This run uses the ASAP7 PDK with modified .lib files. The gates' delay, capacitance and power values were changed, so the results differ from those of the original ASAP7. The other PDK files (.lef, .gds, wire RC) are unchanged.

`config.mk`:
```
export PLATFORM = asap7
export DESIGN_NAME = spi_req_arbiter_flat
export DESIGN_NICKNAME = d
export VERILOG_FILES = /design/src/rtl/spi_req_arbiter_if.sv /design/src/rtl/spi_req_arbiter.sv /design/src/flat_wrapper.sv
export SDC_FILE = /design/constraint.sdc
export NUM_CORES = 1
export LEC_CHECK = 0
export BC_NLDM_LIB_FILES = /design/modified/asap7sc7p5t_AO_RVT_FF_nldm_211120.lib /design/modified/asap7sc7p5t_INVBUF_RVT_FF_nldm_220122.lib /design/modified/asap7sc7p5t_OA_RVT_FF_nldm_211120.lib /design/modified/asap7sc7p5t_SIMPLE_RVT_FF_nldm_211120.lib /design/modified/asap7sc7p5t_SEQ_RVT_FF_nldm_220123.lib
export BUFFER_PORTS_ARGS = -buffer_cell BUFx2_ASAP7_75t_R
export CAP_MARGIN = 30
export CORE_MARGIN = 1.5
export CORE_UTILIZATION = 53
export CORNER = BC
export DETAILED_ROUTE_END_ITERATION = 6
export PLACE_DENSITY = 0.81
export SYNTH_ARGS = -nofsm -noshare
export SYNTH_HDL_FRONTEND = slang
export SYNTH_SLANG_ARGS = --single-unit
```
`constraint.sdc`:
```
# times in ps, capacitances in fF
create_clock -name clk -period 380 [get_ports clk]
set_input_delay 38 -clock clk [delete_from_list [all_inputs] [get_ports clk]]
set_output_delay 38 -clock clk [all_outputs]
set_load 1 [all_outputs]
```
`src/rtl/spi_req_arbiter_if.sv`:
```
// Bundle between the requesting engines, the arbiter and the shared spi_master.
// The arbiter uses the slave modport; the surrounding environment uses master.
interface spi_req_arbiter_if #(
  parameter int unsigned DATA_WIDTH = 8
);
  logic [2:0]              req;
  logic [3*DATA_WIDTH-1:0] req_tx_data;
  logic [2:0]              req_ack;
  logic [2:0]              req_done;
  logic [2:0]              req_err;
  logic [DATA_WIDTH-1:0]   rsp_data;
  logic                    cfg_we;
  logic [1:0]              cfg_addr;
  logic [1:0]              cfg_mode;
  logic                    busy;
  logic                    m_start;
  logic [DATA_WIDTH-1:0]   m_tx_data;
  logic [1:0]              m_slave_sel;
  logic                    m_cpol;
  logic                    m_cpha;
  logic                    m_done;
  logic [DATA_WIDTH-1:0]   m_rx_data;

  modport slave (
    input  req, req_tx_data, cfg_we, cfg_addr, cfg_mode, m_done, m_rx_data,
    output req_ack, req_done, req_err, rsp_data, busy,
           m_start, m_tx_data, m_slave_sel, m_cpol, m_cpha
  );

  modport master (
    output req, req_tx_data, cfg_we, cfg_addr, cfg_mode, m_done, m_rx_data,
    input  req_ack, req_done, req_err, rsp_data, busy,
           m_start, m_tx_data, m_slave_sel, m_cpol, m_cpha
  );
endinterface

```
`src/rtl/spi_req_arbiter.sv`:
```
// Round-robin arbiter sharing one spi_master between three requesters, with a
// per-slave CPOL/CPHA table, inter-frame CS-high gap and transaction timeout.
module spi_req_arbiter #(
  parameter int unsigned DATA_WIDTH = 8,
  parameter int unsigned GAP_CYCLES = 2,
  parameter int unsigned TIMEOUT    = 1024
) (
  input  logic              clk,
  input  logic              rst,
  spi_req_arbiter_if.slave  bus
);
  localparam logic [1:0] StIdle = 2'd0;
  localparam logic [1:0] StWait = 2'd1;
  localparam logic [1:0] StGap  = 2'd2;

  localparam int unsigned TimerW = $clog2(TIMEOUT);
  localparam int unsigned GapW   = (GAP_CYCLES > 1) ? $clog2(GAP_CYCLES) : 1;
  localparam logic [TimerW-1:0] TimerLast = TimerW'(TIMEOUT - 1);
  localparam logic [GapW-1:0]   GapLast   = GapW'((GAP_CYCLES > 0) ? GAP_CYCLES - 1 : 0);

  logic [1:0]            state_q, state_d;
  logic [TimerW-1:0]     timer_q, timer_d;
  logic [GapW-1:0]       gap_q, gap_d;
  logic                  drain_q, drain_d;
  logic [1:0]            last_q, last_d;
  logic [2:0][1:0]       mode_q, mode_d;
  logic [2:0]            ack_q, ack_d;
  logic [2:0]            done_q, done_d;
  logic [2:0]            err_q, err_d;
  logic [DATA_WIDTH-1:0] rsp_q, rsp_d;
  logic [DATA_WIDTH-1:0] tx_q, tx_d;
  logic [1:0]            sel_q, sel_d;
  logic                  cpol_q, cpol_d;
  logic                  cpha_q, cpha_d;
  logic                  start_q, start_d;

  logic                  win_valid;
  logic [1:0]            win;
  logic [DATA_WIDTH-1:0] tx_sel;
  logic [1:0]            mode_sel;

  // Search order starts just after the previous winner.
  always_comb begin
    win_valid = |bus.req;
    win       = 2'd0;
    case (last_q)
      2'd0:    win = bus.req[1] ? 2'd1 : (bus.req[2] ? 2'd2 : 2'd0);
      2'd1:    win = bus.req[2] ? 2'd2 : (bus.req[0] ? 2'd0 : 2'd1);
      default: win = bus.req[0] ? 2'd0 : (bus.req[1] ? 2'd1 : 2'd2);
    endcase
  end

  always_comb begin
    tx_sel   = '0;
    mode_sel = '0;
    for (int i = 0; i < 3; i++) begin
      if (win == 2'(i)) begin
        tx_sel   = bus.req_tx_data[i*DATA_WIDTH +: DATA_WIDTH];
        mode_sel = mode_q[i];
      end
    end
  end

  always_comb begin
    state_d = state_q;
    timer_d = timer_q;
    gap_d   = gap_q;
    drain_d = drain_q;
    last_d  = last_q;
    mode_d  = mode_q;
    ack_d   = '0;
    done_d  = '0;
    err_d   = '0;
    start_d = 1'b0;
    rsp_d   = rsp_q;
    tx_d    = tx_q;
    sel_d   = sel_q;
    cpol_d  = cpol_q;
    cpha_d  = cpha_q;

    // Grant below reads mode_q, so a same-edge write is not seen by that grant.
    for (int i = 0; i < 3; i++) begin
      if (bus.cfg_we && bus.cfg_addr == 2'(i)) begin
        mode_d[i] = bus.cfg_mode;
      end
    end

    case (state_q)
      StIdle: begin
        if (win_valid) begin
          state_d          = StWait;
          ack_d            = 3'b001 << win;
          start_d          = 1'b1;
          tx_d             = tx_sel;
          sel_d            = win;
          {cpol_d, cpha_d} = mode_sel;
          timer_d          = '0;
          last_d           = win;
        end
      end
      StWait: begin
        if (bus.m_done) begin
          if (!drain_q) begin
            rsp_d  = bus.m_rx_data;
            done_d = 3'b001 << sel_q;
          end
          drain_d = 1'b0;
          gap_d   = '0;
          state_d = (GAP_CYCLES == 0) ? StIdle : StGap;
        end else if (timer_q == TimerLast) begin
          // The master cannot be aborted: flag once, then swallow its late done.
          if (!drain_q) begin
            err_d   = 3'b001 << sel_q;
            drain_d = 1'b1;
          end
        end else begin
          timer_d = timer_q + 1'b1;
        end
      end
      StGap: begin
        if (gap_q == GapLast) begin
          state_d = StIdle;
        end else begin
          gap_d = gap_q + 1'b1;
        end
      end
      default: state_d = StIdle;
    endcase
  end

  always_ff @(posedge clk) begin
    if (rst) begin
      state_q <= StIdle;
      timer_q <= '0;
      gap_q   <= '0;
      drain_q <= 1'b0;
      last_q  <= 2'd2;
      mode_q  <= '0;
      ack_q   <= '0;
      done_q  <= '0;
      err_q   <= '0;
      rsp_q   <= '0;
      tx_q    <= '0;
      sel_q   <= '0;
      cpol_q  <= 1'b0;
      cpha_q  <= 1'b0;
      start_q <= 1'b0;
    end else begin
      state_q <= state_d;
      timer_q <= timer_d;
      gap_q   <= gap_d;
      drain_q <= drain_d;
      last_q  <= last_d;
      mode_q  <= mode_d;
      ack_q   <= ack_d;
      done_q  <= done_d;
      err_q   <= err_d;
      rsp_q   <= rsp_d;
      tx_q    <= tx_d;
      sel_q   <= sel_d;
      cpol_q  <= cpol_d;
      cpha_q  <= cpha_d;
      start_q <= start_d;
    end
  end

  assign bus.req_ack     = ack_q;
  assign bus.req_done    = done_q;
  assign bus.req_err     = err_q;
  assign bus.rsp_data    = rsp_q;
  assign bus.busy        = (state_q != StIdle);
  assign bus.m_start     = start_q;
  assign bus.m_tx_data   = tx_q;
  assign bus.m_slave_sel = sel_q;
  assign bus.m_cpol      = cpol_q;
  assign bus.m_cpha      = cpha_q;
endmodule

```
`src/flat_wrapper.sv`:
```
// flat-port wrapper written by rule: the top's interface ports become plain ports
module spi_req_arbiter_flat 
#(
  parameter int unsigned DATA_WIDTH = 8,
  parameter int unsigned GAP_CYCLES = 2,
  parameter int unsigned TIMEOUT    = 1024
)
  (clk, rst, bus_req, bus_req_tx_data, bus_cfg_we, bus_cfg_addr, bus_cfg_mode, bus_m_done, bus_m_rx_data, bus_req_ack, bus_req_done, bus_req_err, bus_rsp_data, bus_busy, bus_m_start, bus_m_tx_data, bus_m_slave_sel, bus_m_cpol, bus_m_cpha);
  spi_req_arbiter_if #(.DATA_WIDTH(DATA_WIDTH)) bus_i ();
  input  logic clk;
  input  logic rst;
  input wire logic [$bits(bus_i.req)-1:0] bus_req;
  input wire logic [$bits(bus_i.req_tx_data)-1:0] bus_req_tx_data;
  input wire logic [$bits(bus_i.cfg_we)-1:0] bus_cfg_we;
  input wire logic [$bits(bus_i.cfg_addr)-1:0] bus_cfg_addr;
  input wire logic [$bits(bus_i.cfg_mode)-1:0] bus_cfg_mode;
  input wire logic [$bits(bus_i.m_done)-1:0] bus_m_done;
  input wire logic [$bits(bus_i.m_rx_data)-1:0] bus_m_rx_data;
  output wire logic [$bits(bus_i.req_ack)-1:0] bus_req_ack;
  output wire logic [$bits(bus_i.req_done)-1:0] bus_req_done;
  output wire logic [$bits(bus_i.req_err)-1:0] bus_req_err;
  output wire logic [$bits(bus_i.rsp_data)-1:0] bus_rsp_data;
  output wire logic [$bits(bus_i.busy)-1:0] bus_busy;
  output wire logic [$bits(bus_i.m_start)-1:0] bus_m_start;
  output wire logic [$bits(bus_i.m_tx_data)-1:0] bus_m_tx_data;
  output wire logic [$bits(bus_i.m_slave_sel)-1:0] bus_m_slave_sel;
  output wire logic [$bits(bus_i.m_cpol)-1:0] bus_m_cpol;
  output wire logic [$bits(bus_i.m_cpha)-1:0] bus_m_cpha;
  assign bus_i.req = bus_req;
  assign bus_i.req_tx_data = bus_req_tx_data;
  assign bus_i.cfg_we = bus_cfg_we;
  assign bus_i.cfg_addr = bus_cfg_addr;
  assign bus_i.cfg_mode = bus_cfg_mode;
  assign bus_i.m_done = bus_m_done;
  assign bus_i.m_rx_data = bus_m_rx_data;
  assign bus_req_ack = bus_i.req_ack;
  assign bus_req_done = bus_i.req_done;
  assign bus_req_err = bus_i.req_err;
  assign bus_rsp_data = bus_i.rsp_data;
  assign bus_busy = bus_i.busy;
  assign bus_m_start = bus_i.m_start;
  assign bus_m_tx_data = bus_i.m_tx_data;
  assign bus_m_slave_sel = bus_i.m_slave_sel;
  assign bus_m_cpol = bus_i.m_cpol;
  assign bus_m_cpha = bus_i.m_cpha;
  spi_req_arbiter #(.DATA_WIDTH(DATA_WIDTH), .GAP_CYCLES(GAP_CYCLES), .TIMEOUT(TIMEOUT)) u_core (.clk(clk), .rst(rst), .bus(bus_i));
endmodule
```
`asap7_excerpts/config.mk`:
```
# From asap7/config.mk (excerpt)
# A value set with ?= is a default, which the design's own settings replace.
export DONT_USE_CELLS          = *x1p*_ASAP7* *xp*_ASAP7*
export DONT_USE_CELLS          += SDF* ICG*
export MIN_ROUTING_LAYER       ?= M2
export MIN_CLK_ROUTING_LAYER   ?= M4
export MAX_ROUTING_LAYER       ?= M7
```
`asap7_excerpts/tech.lef`:
```
# From asap7/lef/asap7_tech_1x_201209.lef (excerpt)
LAYER M2
  TYPE ROUTING ;
  DIRECTION HORIZONTAL ;
  WIDTH 0.018 ;
  PITCH 0.045 0.036 ;
END M2
LAYER M3
  TYPE ROUTING ;
  DIRECTION VERTICAL ;
  PITCH 0.036 ;
  WIDTH 0.018 ;
END M3
LAYER M4
  TYPE ROUTING ;
  DIRECTION HORIZONTAL ;
  PITCH 0.048 ;
  WIDTH 0.024 ;
END M4
LAYER M5
  TYPE ROUTING ;
  DIRECTION VERTICAL ;
  PITCH 0.048 ;
  WIDTH 0.024 ;
END M5
LAYER M6
  TYPE ROUTING ;
  DIRECTION HORIZONTAL ;
  PITCH 0.064 ;
  WIDTH 0.032 ;
END M6
LAYER M7
  TYPE ROUTING ;
  DIRECTION VERTICAL ;
  PITCH 0.064 ;
  WIDTH 0.032 ;
  TYPE ROUTING ;
  DIRECTION VERTICAL ;
END M7
# From asap7/lef/asap7sc7p5t_28_R_1x_220121a.lef (excerpt)
SITE asap7sc7p5t
  CLASS CORE ;
  SIZE 0.054 BY 0.270 ;
END asap7sc7p5t
```
`asap7_excerpts/setRC.tcl`:
```
# From asap7/setRC.tcl (excerpt)
# Resistance in kohm and capacitance in fF, per um of wire. Final timing uses extracted values instead.
set_layer_rc -layer M2 -resistance 4.62311E-02 -capacitance 1.84542E-01
set_layer_rc -layer M3 -resistance 3.63251E-02 -capacitance 1.53955E-01
set_layer_rc -layer M4 -resistance 2.03083E-02 -capacitance 1.89434E-01
set_layer_rc -layer M5 -resistance 1.93005E-02 -capacitance 1.71593E-01
set_layer_rc -layer M6 -resistance 1.18619E-02 -capacitance 1.76146E-01
set_layer_rc -layer M7 -resistance 1.25311E-02 -capacitance 1.47030E-01
set_wire_rc -signal -resistance 3.23151E-02 -capacitance 1.73323E-01
set_wire_rc -clock -resistance 5.13971E-02 -capacitance 1.44549E-01
```
`asap7_excerpts/modified/cells.lib`:
```
/* modified .lib (not the original values) */
/* Excerpt of the modified library that the flow read. It holds, for a selection of cell families,
   the type with the most instances after synthesis (run 1). It also covers part of the worst setup
   path after layout (run 1). Some of that path's arcs have their delay table, with only the index
   points near the path's slews and loads. Of an arc's conditions, only those that set its delay on
   the path are kept. Further tables are examples, with their first few index points only. All files
   have the units and conditions of the first. Everything else is left out. */
/* /design/modified/asap7sc7p5t_AO_RVT_FF_nldm_211120.lib (modified) */
library (asap7sc7p5t_AO_RVT_FF_nldm_211120) {
  delay_model : table_lookup;
  capacitive_load_unit (1,ff);
  leakage_power_unit : "1pW";
  time_unit : "1ps";
  voltage_unit : "1V";
  nom_voltage : 0.77;
  lu_table_template (delay_template_7x7_x1) {
    variable_1 : input_net_transition;
    variable_2 : total_output_net_capacitance;
  }
  power_lut_template (power_template_7x7_x1) {
    variable_1 : input_transition_time;
    variable_2 : total_output_net_capacitance;
  }
  cell (AO21x1_ASAP7_75t_R) {
    area : 0.08748;
    leakage_power () {
      value : 134.505;
    }
    pin (Y) {
      direction : output;
      function : "(A1 * A2) + (B)";
      internal_power () {
        related_pin : "B";
        when : "(!A1 * !A2)";
        rise_power (power_template_7x7_x1) {
          index_1 ("5, 10, 20");
          index_2 ("0.72, 1.44");
          values ( \
            "0.0934222, 0.0978173", \
            "0.0889365, 0.092553", \
            "0.08631, 0.0895883" \
          );
        }
      }
    }
    pin (A1) {
      direction : input;
      capacitance : 0.458806;
      rise_capacitance : 0.458806;
      fall_capacitance : 0.452582;
    }
    pin (A2) {
      direction : input;
      capacitance : 0.469288;
      rise_capacitance : 0.469288;
      fall_capacitance : 0.469161;
    }
    pin (B) {
      direction : input;
      capacitance : 0.469503;
      rise_capacitance : 0.463845;
      fall_capacitance : 0.469503;
    }
  }
  cell (AO32x1_ASAP7_75t_R) {
    area : 0.11664;
    pin (Y) {
      direction : output;
      function : "(A1 * A2 * A3) + (B1 * B2)";
      timing () {
        related_pin : "A3";
        timing_sense : positive_unate;
        timing_type : combinational;
        when : "(A1 * A2 * !B1 * !B2)";
        cell_rise (delay_template_7x7_x1) {
          index_1 ("5, 10");
          index_2 ("0.72, 1.44");
          values ( \
            "20.0205, 22.9754", \
            "20.8698, 23.829" \
          );
        }
      }
    }
    pin (A1) {
      direction : input;
      capacitance : 0.41139;
      rise_capacitance : 0.407764;
      fall_capacitance : 0.41139;
    }
    pin (A2) {
      direction : input;
      capacitance : 0.347605;
      rise_capacitance : 0.347605;
      fall_capacitance : 0.345127;
    }
    pin (A3) {
      direction : input;
      capacitance : 0.382912;
      rise_capacitance : 0.382912;
      fall_capacitance : 0.380236;
    }
    pin (B1) {
      direction : input;
      capacitance : 0.359573;
      rise_capacitance : 0.359018;
      fall_capacitance : 0.359573;
    }
    pin (B2) {
      direction : input;
      capacitance : 0.327886;
      rise_capacitance : 0.327886;
      fall_capacitance : 0.324087;
    }
  }
}
/* /design/modified/asap7sc7p5t_INVBUF_RVT_FF_nldm_220122.lib (modified) */
library (asap7sc7p5t_INVBUF_RVT_FF_nldm_211120) {
  lu_table_template (delay_template_7x7_x1) {
    variable_1 : input_net_transition;
    variable_2 : total_output_net_capacitance;
  }
  cell (BUFx2_ASAP7_75t_R) {
    area : 0.0729;
    leakage_power () {
      value : 119.161;
    }
    pin (Y) {
      direction : output;
      function : "A";
    }
    pin (A) {
      direction : input;
      capacitance : 0.392389;
      rise_capacitance : 0.392389;
      fall_capacitance : 0.39216;
    }
  }
  cell (BUFx3_ASAP7_75t_R) {
    area : 0.08748;
    pin (Y) {
      direction : output;
      function : "A";
      timing () {
        related_pin : "A";
        timing_sense : positive_unate;
        timing_type : combinational;
        cell_rise (delay_template_7x7_x1) {
          index_1 ("40, 80, 160");
          index_2 ("1.44, 2.88, 5.76");
          values ( \
            "29.0955, 31.6927, 36.0907", \
            "36.015, 38.7869, 43.3034", \
            "44.6151, 47.7042, 52.5846" \
          );
        }
      }
    }
    pin (A) {
      direction : input;
      capacitance : 0.471589;
      rise_capacitance : 0.471489;
      fall_capacitance : 0.471589;
    }
  }
  cell (INVx1_ASAP7_75t_R) {
    area : 0.04374;
    leakage_power () {
      value : 53.4906;
    }
    pin (Y) {
      direction : output;
      function : "!A";
      timing () {
        related_pin : "A";
        timing_sense : negative_unate;
        timing_type : combinational;
        cell_rise (delay_template_7x7_x1) {
          index_1 ("5, 10");
          index_2 ("0.72, 1.44");
          values ( \
            "7.67061, 10.5873", \
            "9.85347, 13.0709" \
          );
        }
      }
    }
    pin (A) {
      direction : input;
      capacitance : 0.499113;
      rise_capacitance : 0.499085;
      fall_capacitance : 0.499113;
    }
  }
}
/* /design/modified/asap7sc7p5t_OA_RVT_FF_nldm_211120.lib (modified) */
library (asap7sc7p5t_OA_RVT_FF_nldm_211120) {
  lu_table_template (delay_template_7x7_x1) {
    variable_1 : input_net_transition;
    variable_2 : total_output_net_capacitance;
  }
  power_lut_template (power_template_7x7_x1) {
    variable_1 : input_transition_time;
    variable_2 : total_output_net_capacitance;
  }
  cell (OA211x2_ASAP7_75t_R) {
    area : 0.11664;
    leakage_power () {
      value : 224.135;
    }
    pin (Y) {
      direction : output;
      function : "(A1 * B * C) + (A2 * B * C)";
      internal_power () {
        related_pin : "C";
        when : "(!A1 * A2 * B)";
        rise_power (power_template_7x7_x1) {
          index_1 ("5, 10, 20");
          index_2 ("1.44, 2.88, 5.76");
          values ( \
            "0.178985, 0.183664, 0.190865", \
            "0.177325, 0.181845, 0.189109", \
            "0.175265, 0.179084, 0.181311" \
          );
        }
      }
    }
    pin (A1) {
      direction : input;
      capacitance : 0.497873;
      rise_capacitance : 0.493708;
      fall_capacitance : 0.497873;
    }
    pin (A2) {
      direction : input;
      capacitance : 0.524785;
      rise_capacitance : 0.524462;
      fall_capacitance : 0.524785;
    }
    pin (B) {
      direction : input;
      capacitance : 0.402056;
      rise_capacitance : 0.402056;
      fall_capacitance : 0.395868;
    }
    pin (C) {
      direction : input;
      capacitance : 0.41148;
      rise_capacitance : 0.41148;
      fall_capacitance : 0.404011;
    }
  }
  cell (OAI22x1_ASAP7_75t_R) {
    area : 0.1458;
    pin (Y) {
      direction : output;
      function : "(!A1 * !A2) + (!B1 * !B2)";
      timing () {
        related_pin : "A1";
        timing_sense : negative_unate;
        timing_type : combinational;
        when : "(!A2 * B1 * !B2)";
        cell_rise (delay_template_7x7_x1) {
          index_1 ("10, 20, 40");
          index_2 ("2.88, 5.76, 11.52, 23.04");
          values ( \
            "25.4037, 38.7667, 64.7691, 116.426", \
            "29.4252, 42.8659, 69.059, 120.627", \
            "35.8113, 50.8824, 77.2099, 129.156" \
          );
        }
      }
    }
    pin (A1) {
      direction : input;
      capacitance : 1.10183;
      rise_capacitance : 1.08679;
      fall_capacitance : 1.10183;
    }
    pin (A2) {
      direction : input;
      capacitance : 1.22837;
      rise_capacitance : 1.22837;
      fall_capacitance : 1.22749;
    }
    pin (B1) {
      direction : input;
      capacitance : 1.01604;
      rise_capacitance : 1.01477;
      fall_capacitance : 1.01604;
    }
    pin (B2) {
      direction : input;
      capacitance : 1.14932;
      rise_capacitance : 1.14932;
      fall_capacitance : 1.13419;
    }
  }
}
/* /design/modified/asap7sc7p5t_SIMPLE_RVT_FF_nldm_211120.lib (modified) */
library (asap7sc7p5t_SIMPLE_RVT_FF_nldm_250407) {
  lu_table_template (delay_template_7x7) {
    variable_1 : input_net_transition;
    variable_2 : total_output_net_capacitance;
  }
  cell (AND3x1_ASAP7_75t_R) {
    area : 0.08748;
    cell_leakage_power : 81.2477;
    leakage_power () {
      value : 81.2477;
    }
    pin (Y) {
      direction : output;
      function : "(A * B * C)";
      timing () {
        related_pin : "A";
        timing_sense : positive_unate;
        timing_type : combinational;
        cell_rise (delay_template_7x7) {
          index_1 ("5, 10, 20");
          index_2 ("0.72, 1.44");
          values ( \
            "20.2033, 23.4869", \
            "21.814, 25.0793", \
            "25.0067, 28.2891" \
          );
        }
      }
    }
    pin (A) {
      direction : input;
      capacitance : 0.522658;
      rise_capacitance : 0.521938;
      fall_capacitance : 0.522658;
    }
    pin (B) {
      direction : input;
      capacitance : 0.489958;
      rise_capacitance : 0.489958;
      fall_capacitance : 0.481021;
    }
    pin (C) {
      direction : input;
      capacitance : 0.516334;
      rise_capacitance : 0.516334;
      fall_capacitance : 0.506782;
    }
  }
  cell (NAND2x1_ASAP7_75t_R) {
    area : 0.08748;
    cell_leakage_power : 124.869;
    leakage_power () {
      value : 124.869;
    }
    pin (Y) {
      direction : output;
      function : "(!A) + (!B)";
      timing () {
        related_pin : "A";
        timing_sense : negative_unate;
        timing_type : combinational;
        cell_rise (delay_template_7x7) {
          index_1 ("5, 10, 20");
          index_2 ("0.72, 1.44, 2.88");
          values ( \
            "11.2447, 14.1479, 19.7915", \
            "13.6213, 16.5419, 22.2239", \
            "17.8267, 21.3018, 27.2078" \
          );
        }
      }
    }
    pin (A) {
      direction : input;
      capacitance : 0.873974;
      rise_capacitance : 0.873974;
      fall_capacitance : 0.846701;
    }
    pin (B) {
      direction : input;
      capacitance : 0.875246;
      rise_capacitance : 0.873941;
      fall_capacitance : 0.875246;
    }
  }
  cell (NOR3x1_ASAP7_75t_R) {
    area : 0.16038;
    cell_leakage_power : 100.367;
    leakage_power () {
      value : 100.367;
    }
    pin (Y) {
      direction : output;
      function : "(!A * !B * !C)";
      timing () {
        related_pin : "A";
        timing_sense : negative_unate;
        timing_type : combinational;
        cell_rise (delay_template_7x7) {
          index_1 ("5, 10, 20");
          index_2 ("0.72, 1.44");
          values ( \
            "8.38285, 10.962", \
            "10.0854, 12.6991", \
            "12.2364, 15.6771" \
          );
        }
      }
    }
    pin (A) {
      direction : input;
      capacitance : 0.975956;
      rise_capacitance : 0.975956;
      fall_capacitance : 0.972754;
    }
    pin (B) {
      direction : input;
      capacitance : 0.949613;
      rise_capacitance : 0.91611;
      fall_capacitance : 0.949613;
    }
    pin (C) {
      direction : input;
      capacitance : 0.922896;
      rise_capacitance : 0.885748;
      fall_capacitance : 0.922896;
    }
  }
  cell (OR3x1_ASAP7_75t_R) {
    area : 0.08748;
    cell_leakage_power : 145.613;
    leakage_power () {
      value : 145.613;
    }
    pin (Y) {
      direction : output;
      function : "(A) + (B) + (C)";
    }
    pin (A) {
      direction : input;
      capacitance : 0.509882;
      rise_capacitance : 0.509882;
      fall_capacitance : 0.508924;
    }
    pin (B) {
      direction : input;
      capacitance : 0.478286;
      rise_capacitance : 0.469139;
      fall_capacitance : 0.478286;
    }
    pin (C) {
      direction : input;
      capacitance : 0.504089;
      rise_capacitance : 0.493867;
      fall_capacitance : 0.504089;
    }
  }
  cell (OR3x2_ASAP7_75t_R) {
    area : 0.10206;
    pin (Y) {
      direction : output;
      function : "(A) + (B) + (C)";
      timing () {
        related_pin : "C";
        timing_sense : positive_unate;
        timing_type : combinational;
        cell_fall (delay_template_7x7) {
          index_1 ("40, 80, 160");
          index_2 ("2.88, 5.76");
          values ( \
            "58.3296, 66.8056", \
            "66.6506, 75.3462", \
            "80.4187, 89.6326" \
          );
        }
      }
    }
    pin (A) {
      direction : input;
      capacitance : 0.510565;
      rise_capacitance : 0.510565;
      fall_capacitance : 0.509758;
    }
    pin (B) {
      direction : input;
      capacitance : 0.478245;
      rise_capacitance : 0.469008;
      fall_capacitance : 0.478245;
    }
    pin (C) {
      direction : input;
      capacitance : 0.501858;
      rise_capacitance : 0.491687;
      fall_capacitance : 0.501858;
    }
  }
  cell (OR4x1_ASAP7_75t_R) {
    area : 0.10206;
    pin (Y) {
      direction : output;
      function : "(A) + (B) + (C) + (D)";
      timing () {
        related_pin : "A";
        timing_sense : positive_unate;
        timing_type : combinational;
        cell_fall (delay_template_7x7) {
          index_1 ("20, 40, 80");
          index_2 ("1.44, 2.88, 5.76");
          values ( \
            "50.1239, 58.4321, 72.4606", \
            "58.9357, 67.3933, 81.5802", \
            "71.8581, 80.2895, 94.6754" \
          );
        }
      }
    }
    pin (A) {
      direction : input;
      capacitance : 0.512405;
      rise_capacitance : 0.512405;
      fall_capacitance : 0.511196;
    }
    pin (B) {
      direction : input;
      capacitance : 0.478643;
      rise_capacitance : 0.469672;
      fall_capacitance : 0.478643;
    }
    pin (C) {
      direction : input;
      capacitance : 0.477621;
      rise_capacitance : 0.467739;
      fall_capacitance : 0.477621;
    }
    pin (D) {
      direction : input;
      capacitance : 0.491746;
      rise_capacitance : 0.481003;
      fall_capacitance : 0.491746;
    }
  }
}
/* /design/modified/asap7sc7p5t_SEQ_RVT_FF_nldm_220123.lib (modified) */
library (asap7sc7p5t_SEQ_RVT_FF_nldm_220123) {
  lu_table_template (delay_template_7x7) {
    variable_1 : input_net_transition;
    variable_2 : total_output_net_capacitance;
  }
  power_lut_template (passive_power_template_7x1) {
    variable_1 : input_transition_time;
  }
  cell (DFFHQNx1_ASAP7_75t_R) {
    area : 0.2916;
    leakage_power () {
      value : 355.647;
    }
    pin (QN) {
      direction : output;
      function : "IQN";
      timing () {
        related_pin : "CLK";
        timing_sense : non_unate;
        timing_type : rising_edge;
        cell_fall (delay_template_7x7) {
          index_1 ("20, 40, 80");
          index_2 ("1.44, 2.88, 5.76");
          values ( \
            "37.6311, 43.0566, 51.3868", \
            "41.317, 46.7413, 55.0713", \
            "46.1805, 51.6018, 59.9392" \
          );
        }
      }
    }
    pin (CLK) {
      direction : input;
      capacitance : 0.422828;
      rise_capacitance : 0.419134;
      fall_capacitance : 0.422828;
      internal_power () {
        when : "(!D * !QN)";
        fall_power (passive_power_template_7x1) {
          index_1 ("5, 10, 20");
          values ( \
            "0.802932, 0.796451, 0.790682" \
          );
        }
      }
    }
    pin (D) {
      direction : input;
      capacitance : 0.503293;
      rise_capacitance : 0.503293;
      fall_capacitance : 0.501597;
    }
    ff (IQN,IQNN) {
      clocked_on : "CLK";
      next_state : "!D";
    }
  }
}
```
Results with the modified .lib:
# Word-level counts from Yosys, hierarchy flattened
# Index checks and enable logic that the tools add are counted.
[classes]
addsub = 2
n_mul = 0
n_div = 0
magnitude_cmp = 0
eq_ne = 13
shift = 2
mux = 28
n_bitwise = 6
n_reduce_logical = 22
[ops]
columns = ["cell", "count"]
rows = [
  ["two-way mux 10 bit", 3],
  ["two-way mux 8 bit", 3],
  ["two-way mux 2 bit", 11],
  ["case mux 10 bit (2 select lines)", 1],
  ["adder 10 x 1 -> 10 bit, second input constant", 1],
  ["== test 10 bit, second input constant", 1],
  ["OR reduction 3 bit", 3],
  ["== test 2 x 1 -> 1 bit, second input constant", 4],
  ["zero test 2 bit", 4],
  ["nonzero test 2 bit", 4],
  ["== test 2 bit, second input constant", 3],
  ["two-way mux 1 bit", 6],
  ["!= test 2 bit, second input constant", 3],
  ["inverter 1 bit", 6],
  ["case mux 2 bit (3 select lines)", 1],
  ["AND reduction 2 bit", 3],
  ["AND reduction 3 bit", 2],
  ["<< shifter 1 x 2 -> 3 bit, first input constant", 2],
  ["!= test 2 x 1 -> 1 bit, second input constant", 2],
  ["case mux 2 bit (2 select lines)", 1],
  ["AND reduction 4 bit", 1],
  ["OR reduction 4 bit", 1],
  ["logical AND 1 bit", 3],
  ["two-way mux 3 bit", 1],
  ["3 further kinds", 3],
]
[word_totals]
regBits = 52
latchBits = 0
ramBits = 0
rom_bits = 0
in_bits = 43
out_inout_bits = 31
elab_cells = 90
mem_count = 0

# Depth between registers and ports, before layout
# Gate-level depths: netlist (run 1).
[depth]
depth_word = 7
depth_mapped = 8
depth_no_buf = 5

# Least setup slack after synthesis (run 1)
# Ideal clock, no wire load.
[synth_timing]
kind = "register to register"
from = "register u_core.timer_q[0]"
to = "register u_core.timer_q[8]"
setup_ps = 11.4
arrival_ps = 278.9
required_ps = 368.6
slack_ps = 89.7
path_stages_with_launch = 7
path_buffers = 1
synth_period_minus_slack_ps = 290.3
path_cell_list = "DFFHQNx1 > OR4x1 > OR3x2 > OAI22x1 > BUFx6f > OAI21x1 > OA211x2"
[synth_between]
elab_chain_len = 4
word_cells_on_any_way = 7
classes_between = "1 x add/sub; 2 x eq/ne; 3 x mux; 1 x reduce/logical"
[synth_rtl]
columns = ["element", "line_no", "source"]
rows = [
  ["start: declaration", "spi_req_arbiter.sv:22", "logic [TimerW-1:0] timer_q, timer_d;"],
  ["start signal: assignment", "spi_req_arbiter.sv:150", "timer_q <= timer_d;"],
  ["adder 10 x 1 -> 10 bit", "spi_req_arbiter.sv:117", "timer_d = timer_q + 1'b1;"],
  ["two-way mux 10 bit", "spi_req_arbiter.sv:110", "end else if (timer_q == TimerLast) begin"],
  ["two-way mux 10 bit", "spi_req_arbiter.sv:102", "if (bus.m_done) begin"],
  ["case mux 10 bit (2 select lines)", "spi_req_arbiter.sv:88", "case (state_q)"],
]
# Several ways; a longest one is shown, not always the timed one. The select of a mux whose other input is x is not followed.
# A chain may end at the register's enable or synchronous reset.

# Final worst setup path (run 1)
[layout_timing]
from = "register u_core.timer_q[0]"
to = "register u_core.timer_q[1]"
# Same word-level chain as after synthesis.

# The excerpt's cells in the synthesized netlist (run 1)
[synth_cell_usage]
columns = ["cell_type", "count", "area_um2"]
rows = [
  ["DFFHQNx1", 51, 14.872],
  ["INVx1", 48, 2.100],
  ["AO21x1", 26, 2.274],
  ["OA211x2", 24, 2.799],
  ["BUFx2", 21, 1.531],
  ["AND3x1", 17, 1.487],
  ["NAND2x1", 15, 1.312],
  ["OR3x1", 13, 1.137],
  ["AO32x1", 5, 0.583],
  ["OR4x1", 4, 0.408],
  ["NOR3x1", 3, 0.481],
  ["OAI22x1", 1, 0.146],
  ["OR3x2", 1, 0.102],
  ["other types (13)", 45, 5.205],
  ["total", 274, 34.438],
]

# Cell delays on the worst setup path of the routed design (run 1)
# With extracted wires. A load is pins plus wire; the timer also models wire resistance, so a delay can differ from the table's value at that load.
[layout_path_start]
kind = "register to register"
launch_clock_arrival_ps = 60.5
[layout_path_arcs]
columns = ["cell_type", "pins", "edges", "input_wire_delay_ps", "input_slew_ps", "fanout", "load_fF", "arc_delay_ps", "out_arrival_ps"]
rows = [
  ["DFFHQNx1", "CLK -> QN", "rise -> fall", 0.0, 45.9, 6, 3.66, 49.6, 110.1],
  ["OR4x1", "A -> Y", "fall -> fall", 0.2, 27.6, 6, 3.30, 63.8, 174.1],
  ["OR3x2", "C -> Y", "fall -> fall", 0.3, 41.7, 4, 3.43, 60.1, 234.5],
  ["OAI22x1", "A1 -> Y", "fall -> rise", 0.4, 28.4, 12, 9.17, 61.3, 296.2],
  ["BUFx3", "A -> Y", "rise -> rise", 1.0, 111.8, 2, 1.71, 39.9, 337.1],
  ["AO21x1", "B -> Y", "rise -> rise", 0.1, 14.7, 1, 0.48, 14.2, 351.4],
  ["AO32x1", "A3 -> Y", "rise -> rise", 0.0, 7.9, 1, 0.54, 19.8, 371.2],
]
[layout_path_end]
arrival_ps = 371.2
required_ps = 433.9
slack_ps = 62.6

Results with the modified .lib:
==> impl_results.md, run 1 <==
- Data required time of the critical path: 434 ps
- Worst-path fanout max: 12
- DR WL/cell: around 1.7 um
- Worst path arrival time: 371 ps
- Cell area after synthesis: between 30 and 40 um^2
- Vias: around 2500
- Post-synthesis cell type count: 26
- Synthesized netlist cell count: 274
- Register area: 14.9 um^2
- Gr usage total: 0.0653
- CTS tree: built
- Initial Util: 0.547
- Critical R2R Capture: u_core.timer_q[1]
- Placer Congestion: ~0.52
- Top post-synthesis cells by area: DFFHQNx1, OA211x2, AO21x1
- Syn. warnings: 1
- M4 wire length: 45 um
- Core ar.: 63.0 um^2
- DRT M2 WL: 249 um
- Worst R2R Path Depth: 6
- Buffers on Ports: 73
- Busiest layer in global routing: M2
- First-pass GRT wire length: 1060 um
- Area of the die: 122 um^2
- Run status: completed
- Worst-skew pair later-pin latency: 62 ps
- Clock sink total: 51
- DRT Wirelength: between 600 and 700 um
- Hold Violations, Final: 0
- GR Layer Usage M3: 0.122
- Min-delay src: bus_m_rx_data[5]
- Crit. Startpoint: u_core.timer_q[0]
- Achievable Freq: 3.15 GHz
- Tightest Pin Transition: 112 ps
- Post-Syn Nets: 317
- I/O pin count: 74
- Hold Path Depth: 2
- Drt via density: 6.44
- DRT Pass-1 Iters: 2
- Layout cell share with drive strength beyond 1: 0.377
- Largest net degree at the start of global routing: 24
- Synth top area share: 0.432
- DR WL M3: 292 um
- Worst setup SP type: flip-flop
- Hold crit path type: primary input to flip-flop
- M4 GRT Util: 0.0189
- Pwr Density: 10900 nW/um^2
- Cts repair resizes: 0
- DP Wirelength: 520 um
- Lkg Pwr: roughly 45 nW
- CTS buffer count: 5
- Max Slew Vio Count: 0
- Min-Delay Endpoint: u_core.bus.rsp_data[5]
- Grt M2 use: 0.131
- Post-route cell area: 41.2 um^2
- Final core utilization: 0.654
- Worst R2R Setup Slack: 63 ps
- Max IR drop VDD: 0.00266 V
- Initial DRC count: 74
- Residual DRC: 0
- Worst R2R Start: u_core.timer_q[0]
- Count of final setup violators: 0
- Filler cells: ~380
- Final hold slack: roughly 14 ps
- Die Ht: 11.1 um
- Post-synth top area cell: DFFHQNx1
- Clock transition at path regs: slightly below 50 ps
- Final Critical Period: 317 ps
- ANT nets after route: 0
- Total grt overflow: 0
- Area after DPL: ~40 um^2
- Num rows: 29
- Max-cap viol count: 0
- Max clock buf depth: 2
- RSZ-0062 raised after global routing: false
- Register bit total from synthesis: 51
- Max transition margin: 0.651
- Register area share after synthesis: 0.432
- Mean Syn Cell Area: 0.126 um^2
- DIE WIDTH: 11.1 um
- # diodes: 0
- Setup_tns: 0 ps
- Nets: roughly 380
- Multi-input logic area: 15.7 um^2
- Number of global-route vias before repair: 2397
- Final Skew: 6.87 ps
- Setup CP Type: flip-flop to flip-flop
- H-tree Lvls: 2
- Syn-to-layout area delta: 19.6%
- CP Capture Type: flip-flop
- CTS root buffer: BUFx2
- Period utilisation layout: 0.835
## report_power, final
| part | total (mW) | switching, mW | internal [mW] | leakage [nW] |
|---|---|---|---|---|
| clock | 0.0896 | 0.0603 | 0.0293 | 1.04 |
| combinational | 0.0999 | 0.0524 | 0.0475 | 24.3 |
| sequential | 0.262 | 0.00946 | 0.252 | 19.6 |
| total | 0.451 | 0.122 | 0.329 | 44.9 |
## sequential cells by signal, summed over array words and instances (netlist names)
signal,cells
u_core.bus.rsp_data,8
u_core.bus.m_start,1
u_core.bus.m_cpha,1
u_core.bus.m_slave_sel,1
u_core.bus.m_cpol,1
u_core.mode_q,6
u_core.bus.req_ack,3
u_core.last_q,2
u_core.state_q,2
u_core.drain_q,1
u_core.bus.req_done,3
u_core.bus.m_tx_data,8
u_core.bus.req_err,3
u_core.timer_q,10
u_core.gap_q,1
## cell usage in the layout, fill, tap and decap left out, types with 5 or more instances in the layout
| master | netlist | routed |
|---|---|---|
| AND4x1 | 7 | 7 |
| DFFHQNx1 | 51 | 51 |
| NAND2x1 | 15 | 15 |
| AND3x1 | 17 | 17 |
| AO32x1 | 5 | 5 |
| BUFx2 | 21 | 79 |
| OR3x1 | 13 | 13 |
| OA211x2 | 24 | 24 |
| AO21x1 | 26 | 26 |
| AO221x1 | 8 | 8 |
| OA21x2 | 5 | 5 |
| INVx1 | 48 | 48 |
| OAI21x1 | 7 | 7 |
| AND2x2 | 7 | 7 |
## metal layers
metal  vias up  share of wire
M2        1274           0.38
M4          60          0.068
M7           -              0
M5           0           0.11
M3         144           0.44
M6           0              0
M1        1067              -
## stage by stage
step                setup slack (ps)  cells  power (mW)
finish                          62.6    395       0.451
global route                    53.6    395       0.465
CTS                             64.8    395       0.452
detailed placement              63.3    386       0.369
global placement                67.9    386       0.368
floorplan                       89.7    274       0.347
## worst max-delay path by stage
stage / slack [ps] / endpoint / depth (start not counted)
global placement: 68 / u_core.timer_q[8] / 5
global route: 54 / u_core.timer_q[1] / 6
CTS: 65 / u_core.timer_q[1] / 6
finish: 63 / u_core.timer_q[1] / 6
floorplan: 90 / u_core.timer_q[8] / 6
detailed placement: 63 / u_core.timer_q[8] / 5
## synth_stat cells, drive strengths merged
cell type  count
NAND2         15
OR5            1
BUF           23
AND2           7
INV           48
NOR3           3
DFFHQN        51
AO32           5
OR2            4
AOI221         1
AO221          8
AO21          26
OAI22          1
AND3          17
AOI21          1
NAND3          1
OA211         24
OAI21          7
OR3           14
AND4           7
OR4            4
AOI211         1
OA21           5
## logic make-up (layout without fill, tap and decap cells)
| kind of cell | Yosys count | count (layout) | synth area share |
|---|---|---|---|
| flip-flops | 51 | 51 | 0.432 |
| buffers and inverters | 71 | 134 | 0.113 |
| AO/OA/AOI/OAI | 79 | 79 | 0.255 |
| AND/OR/NAND/NOR | 73 | 73 | 0.200 |
## worst max-delay path: stages, from the launching register on
cell	delay, ps
DFFHQNx1	50
OR4x1	64
OR3x2	60
OAI22x1	61
BUFx3	40
AO21x1	14
AO32x1	20
## final cells by class
cell class / instances / area share
Clock buffer: 6 / 0.0166
Timing Repair Buffer: 78 / 0.139
Inverter: 48 / 0.0510
Sequential cell: 51 / 0.361
Tap cell: 58 / 0.0410
Clock inverter: 2 / 0.0106
Multi-Input combinational cell: 152 / 0.380
## repair_timing
action                    CTS  global route
hold buffers                1             0
hold endpoints to repair    1             0
setup buffers               0             0
(Power assumes the default switching activity.)
==> run 2: changes to the inputs <==
--- a/config.mk
+++ b/config.mk
@@ -5,14 +5,15 @@
 export SDC_FILE = /design/constraint.sdc
 export NUM_CORES = 1
 export LEC_CHECK = 0
+export ABC_AREA = 1
 export BC_NLDM_LIB_FILES = /design/modified/asap7sc7p5t_AO_RVT_FF_nldm_211120.lib /design/modified/asap7sc7p5t_INVBUF_RVT_FF_nldm_220122.lib /design/modified/asap7sc7p5t_OA_RVT_FF_nldm_211120.lib /design/modified/asap7sc7p5t_SIMPLE_RVT_FF_nldm_211120.lib /design/modified/asap7sc7p5t_SEQ_RVT_FF_nldm_220123.lib
 export BUFFER_PORTS_ARGS = -buffer_cell BUFx2_ASAP7_75t_R
 export CAP_MARGIN = 30
 export CORE_MARGIN = 1.5
-export CORE_UTILIZATION = 53
+export CORE_UTILIZATION = 50
 export CORNER = BC
 export DETAILED_ROUTE_END_ITERATION = 6
-export PLACE_DENSITY = 0.81
+export PLACE_DENSITY = 0.79
 export SYNTH_ARGS = -nofsm -noshare
 export SYNTH_HDL_FRONTEND = slang
 export SYNTH_SLANG_ARGS = --single-unit
==> constraint.sdc (replaced) <==
# times in ps, capacitances in fF
create_clock -name clk -period 270 [get_ports clk]
set_input_delay 27 -clock clk [delete_from_list [all_inputs] [get_ports clk]]
set_output_delay 27 -clock clk [all_outputs]
set_load 1 [all_outputs]
Results with the modified .lib:
==> run 2 against run 1 <==
Global-route usage is 0.35 points lower. Total power is 46% higher. Combinational power is 70% higher. Flip-flop and latch count stayed put. Utilization is 3.4 points lower. Setup slack worse by 37 ps. Count of clock-buffer cells in the layout is 1 lower. Highest routed layer unchanged.
==> impl_results.md, run 2 <==
- Run status: completed
- Max FFs per register: 10
- Syn-to-layout area delta: 21.2%
- Worst setup SP type: flip-flop
- Worst-path fanout max: 11
- Synth top area share: 0.362
- Final Critical Period: 244 ps
- Max Slew Vio Count: 0
- Setup_tns: 0 ps
- Setup CP Type: flip-flop to flip-flop
- Post-CTS Setup Inserts: 0
- Register area share after synthesis: 0.362
- DR WL/cell: 1.47 um
- H-tree Lvls: 2
- Top post-synthesis cells by area: DFFHQNx1, AOI21x1, INVx1
- Max IR drop VDD: 0.00346 V
- Primary FF master, synth: DFFHQNx1
- Post-Syn Nets: between 300 and 400
- Final Skew: 6.48 ps
- Final Power: 0.657 mW
- DRT Pass-1 Iters: 3
- Mean Syn Cell Area: 0.125 um^2
- Register bit total from synthesis: 51
- Final core utilization: 0.620
- PnR worst setup slack: 25.8 ps
- Worst-skew pair later-pin latency: between 60 and 70 ps
- Biggest register: u_core.timer_q
- Die Ht: 12.1 um
- Layout cell share with drive strength beyond 1: 0.367
- ANT nets after route: 0
- Count leader, synth: INVx1
- Data required time of the critical path: 323 ps
- Placer Congestion: 0.533
- Post-synthesis cell type count: 31
- First-pass GRT wire length: 1220 um
- Lkg Pwr: roughly 50 nW
- Post-synth top area cell: DFFHQNx1
- Count of final setup violators: 0
- Residual DRC: 0
- Synthesized netlist cell count: between 300 and 400
- Filler cells: 412
- Drt via density: 5.69
- Max transition margin: 0.620
- Async SR Flop Fraction: 0
- Nets: between 400 and 500
- Gr usage total: 0.0619
- Max clock buf depth: 2
- Largest net degree at the start of global routing: 20
- CTS root buffer: BUFx2
- Worst path arrival time: about 300 ps
- Num rows: 33
- DP Wirelength: 575 um
- # diodes: 0
- Initial Util: 0.512
- Max-cap viol count: 0
- Period utilisation layout: 0.905
- Syn. warnings: 1
- Total grt overflow: 0
- Dpl ws: 45.4 ps
- Clock transition at path regs: 50 ps
- Tightest Pin Transition: 122 ps
- CTS buffer count: 5
- Post-route cell area: roughly 50 um^2
- Hold Violations, Final: 0
- DIE WIDTH: 12.1 um
- Achievable Freq: about 4.1 GHz
- CP Capture Type: flip-flop
- DRT Wirelength: 724 um
- Area after DPL: 46.5 um^2
- Pwr Density: approximately 13000 nW/um^2
- Number of global-route vias before repair: 2785
- Vias: ~2800
- Initial DRC count: 28
- Area of the die: 146 um^2
- CTS tree: built
- Hold crit path type: primary input to flip-flop
- Core ar.: 80.4 um^2
- Post-synth top cells: INVx1, DFFHQNx1, AOI21x1
- Cell area after synthesis: 41.1 um^2
- Buffers on Ports: 73
- Most frequent cells in the layout: BUFx2, INVx1, DFFHQNx1
- RSZ-0062 raised after global routing: false
- Most common cell after layout, fill and taps aside: BUFx2
- Clock sink total: around 50
- I/O pin count: 74
run 2: timing repair:
action	CTS	global route
hold buffers	32	1
endpoints found under the hold margin	19	1
setup endpoints to repair	0	0
resized for setup	0	0
run 2: power breakdown:
part	total [mW]	internal [mW]	switching [mW]
Combinational	0.170	0.0653	0.104
Clock	0.116	0.0269	0.0887
Sequential	0.372	0.357	0.0143
Total	0.657	0.449	0.207
run 2: per-layer routing:
layer,part of all wire,track usage,wire length [um],vias up
M1,-,-,-,1219
M2,0.38,0.125,276,1424
M3,0.48,0.123,345,120
M4,0.081,0.0281,59,46
M5,0.058,0.0267,42,0
M6,0,0,0,0
M7,0,0,0,-
run 2: worst paths after layout:
check	from	end	slack [ps]	cells past startpoint
hold reg to reg	u_core.bus.rsp_data[6]	u_core.bus.rsp_data[6]	35	1
setup reg to reg	u_core.last_q[1]	u_core.bus.m_tx_data[2]	26	9
hold / removal	bus_req_tx_data[2]	u_core.bus.m_tx_data[2]	7	4
setup / recovery	u_core.last_q[1]	u_core.bus.m_tx_data[2]	26	9
run 2: cells by family (layout without fill, tap and decap cells):
| logic type | after synthesis | count (layout) | share of synthesized area |
|---|---|---|---|
| buffers and inverters | 96 | 195 | 0.140 |
| xor gates and xnor gates | 1 | 1 | 0.00390 |
| AOI/OAI and AO/OA | 89 | 89 | 0.266 |
| DFF | 51 | 51 | 0.362 |
| and+or+nand+nor | 92 | 92 | 0.228 |
run 2: stage by stage:
step	hold slack [ps]	instances
2_1_floorplan	32.5	329
3_3_place_gp	33.2	453
3_5_place_dp	33.7	453
4_1_cts	0.0501	493
5_1_grt	5.23	494
6_report	7.10	494
run 2: cell type report:
class                           instances  area (um^2)  area share
Tap cell                               66         1.92      0.0386
Clock inverter                          3        0.554      0.0111
Timing Repair Buffer                  109         7.99       0.160
Multi-Input combinational cell        182         20.5       0.411
Inverter                               78         3.63      0.0729
Clock buffer                            5        0.365     0.00732
Sequential cell                        51         14.9       0.299
run 2: worst max-delay path, cell delays in order, from the launching register on:
cell,delay [ps]
DFFHQNx1,41
INVx1,25
NOR2x1,18
NAND2x1,13
AND2x2,27
INVx2,29
NOR2x2,31
NAND2x1,16
AOI21x1,11
BUFx2,20
==> run 3: changes to the inputs <==
--- a/config.mk
+++ b/config.mk
@@ -5,15 +5,14 @@
 export SDC_FILE = /design/constraint.sdc
 export NUM_CORES = 1
 export LEC_CHECK = 0
-export ABC_AREA = 1
 export BC_NLDM_LIB_FILES = /design/modified/asap7sc7p5t_AO_RVT_FF_nldm_211120.lib /design/modified/asap7sc7p5t_INVBUF_RVT_FF_nldm_220122.lib /design/modified/asap7sc7p5t_OA_RVT_FF_nldm_211120.lib /design/modified/asap7sc7p5t_SIMPLE_RVT_FF_nldm_211120.lib /design/modified/asap7sc7p5t_SEQ_RVT_FF_nldm_220123.lib
 export BUFFER_PORTS_ARGS = -buffer_cell BUFx2_ASAP7_75t_R
 export CAP_MARGIN = 30
 export CORE_MARGIN = 1.5
-export CORE_UTILIZATION = 50
+export CORE_UTILIZATION = 57
 export CORNER = BC
 export DETAILED_ROUTE_END_ITERATION = 6
-export PLACE_DENSITY = 0.79
+export PLACE_DENSITY = 0.86
 export SYNTH_ARGS = -nofsm -noshare
 export SYNTH_HDL_FRONTEND = slang
 export SYNTH_SLANG_ARGS = --single-unit
==> constraint.sdc (replaced) <==
# times in ps, capacitances in fF
create_clock -name clk -period 310 [get_ports clk]
set_input_delay 31 -clock clk [delete_from_list [all_inputs] [get_ports clk]]
set_output_delay 31 -clock clk [all_outputs]
set_load 1 [all_outputs]
Results with the modified .lib:
==> run 3 against run 2 <==
Fmax is 18% lower. Sequential power is 15% lower. Register-to-register slack got worse by 15 ps. Count of clock-buffer cells in the layout is 3 higher. Clock power shrank 19%. Routed wire length shrank 6.8%. Final cell count decreased by 20%. Combinational power is 26% lower. Critical endpoint is now u_core.timer_q[1].
==> impl_results.md, run 3 (same netlist as run 1, synthesis figures left out) <==
- Run status: completed
- Clock sink total: 51
- Worst R2R Path Depth: 6
- Period utilisation layout: 0.967
- H-tree Lvls: 2
- Area after DPL: 40.3 um^2
- ANT nets after route: 0
- RSZ-0062 raised after global routing: false
- Post-CTS Setup Inserts: 0
- Tightest Pin Transition: 96.0 ps
- Worst path arrival time: roughly 350 ps
- DRT Pass-1 Iters: 4
- Core ar.: 58.4 um^2
- Drt via density: 6.59
- PnR worst setup slack: 10.3 ps
- Count of final setup violators: 0
- CP max-delay cell: OR4x1
- Int Pwr: approximately 0.4 mW
- Max clock buf depth: 2
- Layout cell share with drive strength beyond 1: 0.384
- DRT Wirelength: 675 um
- CP Capture Type: flip-flop
- Comb pwr share: 0.234
- Data required time of the critical path: 362 ps
- Hold Path Depth: 3
- DIE WIDTH: 10.8 um
- Most common cell after layout, fill and taps aside: BUFx2
- Area of the die: 116 um^2
- Hold crit path type: primary input to flip-flop
- Min-delay src: bus_req_tx_data[15]
- Worst R2R Setup Slack: 10 ps
- Worst R2R Start: u_core.timer_q[1]
- Die Ht: 10.8 um
- I/O pin count: 74
- Initial DRC count: 109
- Max IR drop VDD: approximately 0.0032 V
- Buffers on Ports: 73
- CTS tree: built
- CTS buffer count: 5
- Setup_tns: 0 ps
- Max FFs per register: 10
- Crit path cell chain: OR4x1 -> OR3x2 -> OAI22x1 -> BUFx3 -> AO21x1 -> AO32x1
- Setup CP Type: flip-flop to flip-flop
- Worst path top cell family by delay: simple AND/OR/NAND/NOR gates
- Clock share of power: 0.174
- DP Wirelength: 538 um
- Most frequent cells in the layout: BUFx2, DFFHQNx1, INVx1
- Hold Violations, Final: 0
- Pwr Density: 13100 nW/um^2
- Number of global-route vias before repair: 2475
- Final hold slack: 11.0 ps
- Residual DRC: 0
- # diodes: 0
- Sw Share: 0.262
- Slowest cell delay on critical path: approximately 67 ps
- Worst-path fanout max: 9
- Final Critical Period: 300 ps
- Syn-to-layout area delta: 19.4%
- Total grt overflow: 0
- Achievable Freq: approximately 3.3 GHz
- Dpl ws: approximately 15 ps
- Worst-skew pair later-pin latency: 59 ps
- Largest net degree at the start of global routing: 23
- Max-cap viol count: 0
- Worst setup SP type: flip-flop
- Register area: 14.9 um^2
- Critical R2R Capture: u_core.timer_q[1]
- Nets: 383
- Initial Util: 0.590
- Non-Filler Instances: 397
- Final Skew: 4.60 ps
- Biggest register: u_core.timer_q
- Post-route cell area: 41.1 um^2
- Min-Delay Endpoint: u_core.bus.m_tx_data[7]
- Reg power frac: 0.592
- Vias: 2616
- Placer Congestion: 0.506
- Multi-input logic area: 15.7 um^2
- Lkg Pwr: 45.3 nW
- Clock transition at path regs: between 40 and 50 ps
- DR WL/cell: about 1.7 um
- Filler cells: 321
- Num rows: 28
- Max Slew Vio Count: 0
- Gr usage total: 0.0731
- CTS root buffer: BUFx2
- Worst Path Buf+Inv: 1
- Net Sw Power: 0.141 mW
- First-pass GRT wire length: 1090 um
- Max transition margin: 0.700
- Inst Count DP: 388
-- run 3: power by group through the flow --
stage	clock network [mW]	logic, mW	registers, mW
finish	0.0936	0.126	0.318
global route	0.0998	0.134	0.320
CTS	0.0946	0.127	0.318
detailed placement	0	0.126	0.329
global placement	0	0.124	0.328
floorplan	0	0.101	0.324
-- run 3: worst register-to-register path, stage by stage (launching register included) --
cell	delay (ps)
DFFHQNx1	47
OR4x1	67
OR3x2	56
OAI22x1	45
BUFx3	42
AO21x1	16
AO32x1	20
-- run 3: stage by stage --
stage	total power, mW	util
finish	0.538	0.705
CTS	0.540	0.705
floorplan	0.425	-
global placement	0.453	0.690
detailed placement	0.455	0.690
global route	0.554	0.705
-- run 3: worst max-delay path by stage --
stage / start / end / slack (ps) / cells after the start
floorplan: u_core.timer_q[0] / u_core.timer_q[8] / 20 / 6
global placement: u_core.timer_q[1] / u_core.timer_q[1] / 19 / 6
detailed placement: u_core.timer_q[1] / u_core.timer_q[1] / 15 / 6
CTS: u_core.timer_q[1] / u_core.timer_q[1] / 14 / 6
global route: u_core.timer_q[1] / u_core.timer_q[1] / 3 / 6
finish: u_core.timer_q[1] / u_core.timer_q[1] / 10 / 6
-- run 3: what timing repair did --
item / CTS / global route
resized for setup: 0 / 0
endpoints found under the hold margin: 2 / 0
hold buffers: 1 / 0
-- run 3: final cells by class --
class	instances	share of cell area
multi-input combinational	152	0.381
sequential	51	0.362
timing repair buffer	82	0.148
inverter	48	0.0510
tap	56	0.0397
clock buffer	8	0.0184
-- run 3: routing by layer --
metal  part of all wire  vias up  wire length, um  global-route usage
M1                    -     1075                -                   -
M2                 0.36     1319              242               0.151
M3                 0.44      186              298               0.135
M4                 0.13       36               89              0.0342
M5                0.065        0               44              0.0391
M6                    0        0                0                   0
M7                    0        -                0                   0
